===== src/rtl/famiclone_detect.sv =====
// famiclone_detect: power-on classic vs new-Dendy famiclone detector driving CIRAM /CE and /A13 grounding
module famiclone_detect #(
    parameter int INIT_CYCLES     = 15,
    parameter int LOW_SAMPLES     = 3,
    parameter int HIGH_SAMPLES    = 3,
    parameter int MISMATCH_THRESH = 1,
    parameter int TIMEOUT_CYCLES  = 65535
) (
    input  logic       m2,
    input  logic       reset,
    input  logic       ppu_rd_in,
    input  logic       ppu_a13,
    input  logic       ppu_not_a13,
    input  logic [1:0] mode,
    output logic       ground_en,
    output logic       new_dendy,
    output logic       detect_done,
    output logic       detect_timeout
);
    localparam int IW = $clog2(INIT_CYCLES + 1);
    localparam int LW = $clog2(LOW_SAMPLES + 1);
    localparam int HW = $clog2(HIGH_SAMPLES + 1);
    localparam int MW = $clog2(MISMATCH_THRESH + 1);
    localparam int TW = $clog2(TIMEOUT_CYCLES + 1);
    localparam logic [IW-1:0] INIT_LAST = IW'(INIT_CYCLES - 1);
    localparam logic [LW-1:0] LO_MAX    = LW'(LOW_SAMPLES);
    localparam logic [HW-1:0] HI_MAX    = HW'(HIGH_SAMPLES);
    localparam logic [MW-1:0] MM_MAX    = MW'(MISMATCH_THRESH);
    localparam logic [TW-1:0] TO_LAST   = TW'(TIMEOUT_CYCLES - 1);

    typedef enum logic [1:0] {S_INIT, S_OBSERVE, S_DONE} state_t;

    state_t        r_state;
    logic [1:0]    r_rd_sync, r_a13_sync, r_na13_sync;
    logic [IW-1:0] r_init_cnt;
    logic [LW-1:0] r_lo_cnt;
    logic [HW-1:0] r_hi_cnt;
    logic [MW-1:0] r_mm_cnt;
    logic [TW-1:0] r_to_cnt;
    logic          w_valid, w_lo_inc, w_hi_inc, w_mm_inc, w_quota, w_verdict;
    logic [LW-1:0] w_lo_next;
    logic [HW-1:0] w_hi_next;
    logic [MW-1:0] w_mm_next;

    // two-flop synchronizers, preset high so the bus looks idle (no read) out of reset
    always_ff @(posedge m2 or posedge reset) begin
        if (reset) begin
            r_rd_sync   <= 2'b11;
            r_a13_sync  <= 2'b11;
            r_na13_sync <= 2'b11;
        end else begin
            r_rd_sync   <= {r_rd_sync[0], ppu_rd_in};
            r_a13_sync  <= {r_a13_sync[0], ppu_a13};
            r_na13_sync <= {r_na13_sync[0], ppu_not_a13};
        end
    end

    // sample qualification; only samples that fill a quota slot may count as mismatches
    always_comb begin
        w_valid   = (r_state == S_OBSERVE) && !r_rd_sync[1];
        w_lo_inc  = w_valid && !r_a13_sync[1] && (r_lo_cnt < LO_MAX);
        w_hi_inc  = w_valid && r_a13_sync[1] && (r_hi_cnt < HI_MAX);
        w_mm_inc  = (w_lo_inc || w_hi_inc) && (r_a13_sync[1] == r_na13_sync[1]) && (r_mm_cnt < MM_MAX);
        w_lo_next = r_lo_cnt + LW'(w_lo_inc);
        w_hi_next = r_hi_cnt + HW'(w_hi_inc);
        w_mm_next = r_mm_cnt + MW'(w_mm_inc);
        w_quota   = (w_lo_next == LO_MAX) && (w_hi_next == HI_MAX);
        w_verdict = (w_mm_next == MM_MAX);
    end

    // detection FSM with registered outputs; DONE is terminal until reset
    always_ff @(posedge m2 or posedge reset) begin
        if (reset) begin
            r_state        <= S_INIT;
            r_init_cnt     <= '0;
            r_lo_cnt       <= '0;
            r_hi_cnt       <= '0;
            r_mm_cnt       <= '0;
            r_to_cnt       <= '0;
            ground_en      <= 1'b1;
            new_dendy      <= 1'b0;
            detect_done    <= 1'b0;
            detect_timeout <= 1'b0;
        end else begin
            case (r_state)
                S_INIT: begin
                    r_init_cnt <= r_init_cnt + IW'(1);
                    if (r_init_cnt == INIT_LAST) begin
                        ground_en <= 1'b0;
                        if (mode == 2'b01 || mode == 2'b10) begin
                            r_state     <= S_DONE;
                            new_dendy   <= mode[1];
                            detect_done <= 1'b1;
                        end else begin
                            r_state <= S_OBSERVE;
                        end
                    end
                end
                S_OBSERVE: begin
                    r_to_cnt <= r_to_cnt + TW'(1);
                    r_lo_cnt <= w_lo_next;
                    r_hi_cnt <= w_hi_next;
                    r_mm_cnt <= w_mm_next;
                    if (w_quota || r_to_cnt == TO_LAST) begin
                        r_state        <= S_DONE;
                        detect_done    <= 1'b1;
                        new_dendy      <= w_verdict;
                        detect_timeout <= !w_quota;
                    end
                end
                default: ;
            endcase
        end
    end
endmodule


===== config.mk =====
export PLATFORM = ihp-sg13g2
export DESIGN_NAME = famiclone_detect
export DESIGN_NICKNAME = d
export VERILOG_FILES = /design/src/rtl/famiclone_detect.sv
export SDC_FILE = /design/constraint.sdc
export NUM_CORES = 1
export LEC_CHECK = 0
export BUFFER_PORTS_ARGS = -buffer_cell sg13g2_buf_1
export CORE_UTILIZATION = 35
export DETAILED_ROUTE_END_ITERATION = 10
export MAX_ROUTING_LAYER = Metal4
export PLACE_DENSITY = 0.57
export SLEW_MARGIN = 20
export SYNTH_ARGS = -nofsm -noshare
export SYNTH_HDL_FRONTEND = slang
export SYNTH_SLANG_ARGS = --single-unit

===== constraint.sdc =====
create_clock -name m2 -period 1 [get_ports m2]
set_input_delay 0.15 -clock m2 [delete_from_list [all_inputs] [get_ports m2]]
set_output_delay 0.15 -clock m2 [all_outputs]
set_load 0.02 [all_outputs]

==> flow_summary.ini, run 1 <==
[global_routing]
grt_pass1_wl_um = 6570
overflow = 0
grt_use_total_pct = 5.46
antenna_found_initial = 0
grt_max_degree = 9
grt_pass1_vias = 1150

[timing]
drv_slew = 0
max_slew.worst_pin.slew_ns = 0.229
rsz0062_at_grt = true
fin_skew_ns = 0.00587
drv_fanout = 0
post-route-period-util_pct = 103
fmax_mhz = 974
setup_violations = 7
hold_violations = 0
slew_headroom_pct = 90.9
setup_slack_ns = -0.0264
min_period_ns = 1.03

[layout]
area_growth_pct = 22.3
drive_gt1_share_pct = 18.0
finalCoreUtilization_pct = 44.4
fin_nets = 206
final_area_mm2 = 0.00343
antennaDiodeCount = 0
fillerInstances = 463

[synth]
synthTopCellsByArea = dfrbpq_1, xnor2_1, xor2_1
ys_seq_elements = 37
synth_commonest_cells = dfrbpq_1, xnor2_1, inv_1
synth_top_area_share_pct = 64.6
synth-seq-area-share_pct = 64.6
syn_area_per_cell_um2 = 20.8
synth_most_common_cell = dfrbpq_1
yosysWarnings = 1
yosys.area.top_type = dfrbpq_1
synth_nets = 142
synth-main-ff-cell = dfrbpq_1
syn_inst = 135
yosysUniqueCellTypes = 26
syn_area_mm2 = 0.00281

[worst_setup_path]
cpLargestDelayFamily = simple AND/OR/NAND/NOR gates
cp_common_cell = buf_1
cp_num_buf_inv = 3
worstPathCellList = nand4_1, buf_2, buf_1, nor3_2, nand2_2, nand3b_1, buf_1, or2_2
cp-end-kind = register
cp.required_ns = 1.11
criticalPathCategory = register to register
slowest_stage = dfrbpq_2
startpoint_type = register
worstPathArrival_ns = 1.14
slowest_delay_ns = 0.19
crit_fanout = 3

[run]
max_cap_violations = 0

[power]
powerDensity_mw_per_mm2 = 787
leakagePower_nw = 283
power.total_w = 0.00270
irDropWorstVdd_uv = 5530

[floorplanning]
taps = 0
die_x_um = 125
boundaryPins = 11
rows = 23
core_area_mm2 = 0.00772
die_y_um = 125
dieArea_mm2 = 0.0155
start_util_pct = 36.3

[placement]
io_buffers = 10
place.gp.congestion = 0.590
dpl.hpwl_um = 2940
place_area_mm2 = 0.00313

[clock_network]
cts_sinks = 37
cts_root_buffer = buf_4
path_clk_slew_ns = 0.04
cts_buffer_depth = 2
cts_buffers = 9
cts_tree = built
cts_hold_buf = 0
clk_latency_ns = 0.22
htree_levels = 3

[detailed_routing]
wl_um = 4000
dr.pass1.iters = 3
drc = 0
vias = 1057
wl_per_cell_um = 20.0
ant_nets = 0
viasPerCell = 5.29
dr.first_iter.drc_count = 44

[status]
status = complete, but fails checks
failed_checks = negative setup slack

[worst_hold_path]
hp-class = primary input to register
## where the power goes
group	internal (W)	total (W)	switching [W]
combinational	0.0000139	0.0000428	0.0000289
sequential	0.00198	0.00199	0.00000326
clock	0.000338	0.000668	0.000329
## layer usage
metal / share of wire [%] / up-vias / wire length, um / track usage [%]
Metal1: - / 603 / - / -
Metal2: 57 / 450 / 2290 / 10.4
Metal3: 42 / 4 / 1680 / 5.83
Metal4: 0.75 / 0 / 30 / 0
Metal5: 0 / - / 0 / -
## stage by stage
step	cells	hold slack, ns	setup WS, ns	setup TNS, ns
2_1_floorplan	135	0.184	0.0491	0
3_3_place_gp	179	0.184	-0.0245	-0.0540
3_5_place_dp	179	0.186	-0.0343	-0.135
4_1_cts	196	0.0203	-0.0110	-0.0223
5_1_grt	200	0.00668	-0.0998	-0.827
6_report	200	0.0317	-0.0264	-0.110
## layout make-up
| type | instances | area (um2) | share of cell area, % |
|---|---|---|---|
| multi-input combinational | 85 | 962 | 28.0 |
| inverter | 13 | 72.6 | 2.12 |
| sequential | 37 | 1820 | 53.1 |
| timing repair buffer | 53 | 426 | 12.4 |
| clock buffer | 9 | 131 | 3.81 |
| clock inverter | 3 | 16.3 | 0.476 |
## worst reg2reg max path, stage delays in order, from the launching register on
cell and delay [ns]:
dfrbpq_2 0.19, nand4_1 0.10, buf_2 0.11, buf_1 0.08
nor3_2 0.10, nand2_2 0.08, nand3b_1 0.08, buf_1 0.09
or2_2 0.08
## cells by family (layout without fill, tap and decap cells)
group / count (synthesis) / in the layout / share of synthesized area (%)
muxes: 1 / 1 / 0.647
xor gates and xnor gates: 21 / 21 / 10.9
and+or+nand+nor: 53 / 53 / 18.0
AOI/OAI and AO/OA: 10 / 10 / 3.36
buffers and inverters: 13 / 78 / 2.52
DFF: 37 / 37 / 64.6
## cell usage in the layout (no fill, tap or decap), drive strengths merged
cell type,netlist,routed
buf,0,62
inv,13,16
mux2,1,1
xnor2,14,14
and2,3,3
a22oi,2,2
and4,1,1
and3,2,2
nor4,1,1
nand2b,3,3
nand4,6,6
nand2,9,9
nor2b,4,4
nand3,5,5
o21ai,2,2
nor3,4,4
dfrbpq,37,37
xor2,7,7
or2,5,5
nand3b,2,2
a21oi,6,6
nor2,8,8
## worst paths after layout
path                          startpoint             to  slack, ns  depth (start not counted)
min                              ppu_a13  r_a13_sync[0]       0.03                          2
min reg2reg                r_a13_sync[0]  r_a13_sync[1]       0.20                          0
max reg2reg                  r_to_cnt[7]     r_state[1]      -0.03                          8
min in group asynchronous          reset    r_to_cnt[7]       0.31                          3
max                          r_to_cnt[7]     r_state[1]      -0.03                          8
max in group asynchronous          reset    r_to_cnt[1]       0.54                          3
## sequential cells by signal, summed over array words and instances (netlist names), 2 cells and up
name,cells
r_rd_sync,2
r_hi_cnt,2
r_a13_sync,2
r_to_cnt,16
r_na13_sync,2
r_state,2
r_init_cnt,4
r_lo_cnt,2
## timing repair
item / 4_1_cts / 5_1_grt
setup buffers: 5 / 5
gates resized for setup: 9 / 11
endpoints found under the setup margin: 11 / 19
hold endpoints to repair: 0 / 0
pin swaps: 6 / 8
Power figures use the tool's default switching activity.
==> inputs of run 2 (changes only) <==
- ABC_AREA: not set -> 1
- BUFFER_PORTS_ARGS: -buffer_cell sg13g2_buf_1 -> not set
- CELL_PAD_IN_SITES_DETAIL_PLACEMENT: not set -> 0
- CELL_PAD_IN_SITES_GLOBAL_PLACEMENT: not set -> 2
- DONT_BUFFER_PORTS: not set -> 1
- PLACE_DENSITY: 0.57 -> 0.73
==> run 2 against run 1 <==
  * The run still ends with negative setup slack unresolved
  * Flip-flop and latch count did not move
  * Design area rose by 1.9%
  * Sequential power barely moved
  * Area after synthesis rose by 1.1%
  * Via count rose by 9.6%
  * Clock skew barely moved
  * Register-to-register slack got worse by 0.04 ns
  * Non-clock buffer count fell by 6
  * Power rose by 3.1%
  * Count of clock-buffer cells in the layout rose by 4
  * Setup slack got worse by 0.039 ns
  * Combinational power rose by 13%
==> flow_summary.ini, run 2 <==
[worst_setup_path]
cp.required_ns = 1.11
cp-end-kind = register
cpLargestDelayFamily = simple AND/OR/NAND/NOR gates
r2r_slack_ns = -0.07
slowest_stage = dfrbpq_2
r2r-end = new_dendy
startpoint_type = register
startpoint = r_state[1]
cp_common_cell = nand2_2
worstPathCellList = inv_1, nand2_2, nor2b_2, buf_1, nand3_1, nand2_1, nand2_1, a21oi_1, nand2_2, nand2_2
criticalPathCategory = register to register
r2r-start = r_state[1]
crit_fanout = 3
r2r_cells = 10
slowest_delay_ns = 0.20
worstPathArrival_ns = 1.18
cp_num_buf_inv = 2

[detailed_routing]
ant_nets = 0
viasPerCell = 5.36
wl_um = 4450
drc = 0
vias = 1158
dr.first_iter.drc_count = 92
wl_per_cell_um = 20.6
dr.pass1.iters = 4

[timing]
drv_slew = 0
slew_headroom_pct = 91.7
setup_slack_ns = -0.0659
max_slew.worst_pin.slew_ns = 0.207
drv_fanout = 0
post-route-period-util_pct = 107
setup_violations = 4
fin_skew_ns = 0.00582
rsz0062_at_grt = true
hold_violations = 0
fmax_mhz = 938
finalSetupTns_ns = -0.133
min_period_ns = 1.07

[power]
leakagePower_nw = 279
p_int_w = 0.00240
switchingPower_w = 0.000385
clockPowerShare_pct = 26.3
powerDensity_mw_per_mm2 = 796
irDropWorstVdd_uv = 6260
sw_frac_of_total_pct = 13.8
p_comb_share_pct = 1.7
power_frac_seq_pct = 71.9

[placement]
io_buffers = 0
dpl.hpwl_um = 3260
place.gp.congestion = 0.574

[layout]
drive_gt1_share_pct = 22.2
regMostFlops = r_to_cnt
top_regs = r_to_cnt (16), r_init_cnt (4)
area_growth_pct = 23.2
fin_nets = 218
layout_commonest_cell = buf_1
antennaDiodeCount = 0
final_cell_mix = buf_1, dfrbpq_1, nand2_1
finalCoreUtilization_pct = 45.0
largest_reg_flops = 16

[clock_network]
htree_levels = 3
cts_sinks = 37
cts_root_buffer = buf_4
cts_buffers = 9
cts_buffer_depth = 2
clk_latency_ns = 0.23
cts_tree = built
path_clk_slew_ns = 0.04

[synth]
synth-main-ff-cell = dfrbpq_1
synth_commonest_cells = dfrbpq_1, nand2_1, inv_1
synth_nets = 160
ys_seq_elements = 37
syn_inst = 153
synth-seq-area-share_pct = 63.9
syn_area_per_cell_um2 = 18.5
yosysUniqueCellTypes = 18
synth_most_common_cell = dfrbpq_1
syn_area_mm2 = 0.00284
synth_top_area_share_pct = 63.9
yosys.area.top_type = dfrbpq_1
yosysWarnings = 1
synthTopCellsByArea = dfrbpq_1, nand2_1, xnor2_1

[run]
max_cap_violations = 0

[status]
failed_checks = negative setup slack
status = complete, but fails checks

[global_routing]
antenna_found_initial = 0
grt_max_degree = 9
grt_pass1_vias = 1197
overflow = 0
grt_use_total_pct = 6.04
grt_pass1_wl_um = 7250

[floorplanning]
taps = 0
start_util_pct = 36.5
die_x_um = 125
core_area_mm2 = 0.00776
boundaryPins = 11
rows = 23
dieArea_mm2 = 0.0156
die_y_um = 125

[worst_hold_path]
hold_path.startpoint = mode[1]
hold_end = new_dendy
hp-class = primary input to register
worstHoldPathCells = 4
==> run 2: changes by cell type after synthesis, sizes merged, moves of 4 or more <==
cell,previous run,this run
or2,5,0
nor2,8,17
xnor2,14,10
nand4,6,2
nand2,9,31
a21oi,6,12
inv,13,17
==> run 2: metrics by stage <==
step           area [um2]  hold slack, ns  power (W)  setup WS, ns  cells
2_1_floorplan        2840           0.184    0.00205       -0.0387    153
3_3_place_gp         3100           0.184    0.00206       -0.0451    189
3_5_place_dp         3100           0.184    0.00206        -0.100    189
4_1_cts              3430           0.140    0.00280       -0.0563    217
5_1_grt              3490           0.163    0.00288        -0.152    216
6_report             3490           0.169    0.00278       -0.0659    216
==> run 2: worst min-delay path, cell delays in order <==
cell and delay [ns]:
nor2_1 0.06, a21oi_1 0.06, nand2_2 0.05, nand2_2 0.05
==> run 2: power groups by stage <==
stage	sequential (W)	clock (W)	combinational [W]
3_5_place_dp	0.00202	0	0.0000393
4_1_cts	0.00200	0.000756	0.0000481
5_1_grt	0.00200	0.000825	0.0000540
3_3_place_gp	0.00202	0	0.0000375
6_report	0.00200	0.000733	0.0000485
2_1_floorplan	0.00202	0	0.0000246
==> run 2: final cells by class <==
type	instances	area (um2)
Fill cell	480	4270
Sequential cell	37	1820
Multi-Input combinational cell	99	1010
Timing Repair Buffer	47	383
Clock buffer	13	160
Inverter	17	103
Clock inverter	3	16.3
==> run 2: cell families (layout without fill, tap and decap cells) <==
logic type	after synthesis	after routing	share of synthesized area (%)
compound gates	14	14	4.48
xor+xnor	15	15	7.68
buf+inv	17	80	3.45
flops	37	37	63.9
simple gates	70	70	20.5
==> run 2: repair_timing <==
action,CTS,global route
hold endpoints to repair,3,0
pin swaps,5,14
setup endpoints to repair,10,19
setup buffers,11,5
hold buffers,3,0
resized for setup,11,18
==> run 2: worst max path at each step <==
stage               slack [ns]  cells after the start           end
finish                   -0.07                     10     new_dendy
global route             -0.15                     10     new_dendy
detailed placement       -0.10                     10     new_dendy
global placement         -0.05                     10     new_dendy
CTS                      -0.06                     10     new_dendy
floorplan                -0.04                      8  r_to_cnt[15]
==> run 2: per-layer routing <==
metal,wire [um],share of wire [%],up-vias,GRT usage [%]
Metal1,-,-,636,-
Metal4,41,0.92,0,0
Metal5,0,0,-,-
Metal2,2570,58,510,11.1
Metal3,1850,41,12,6.76
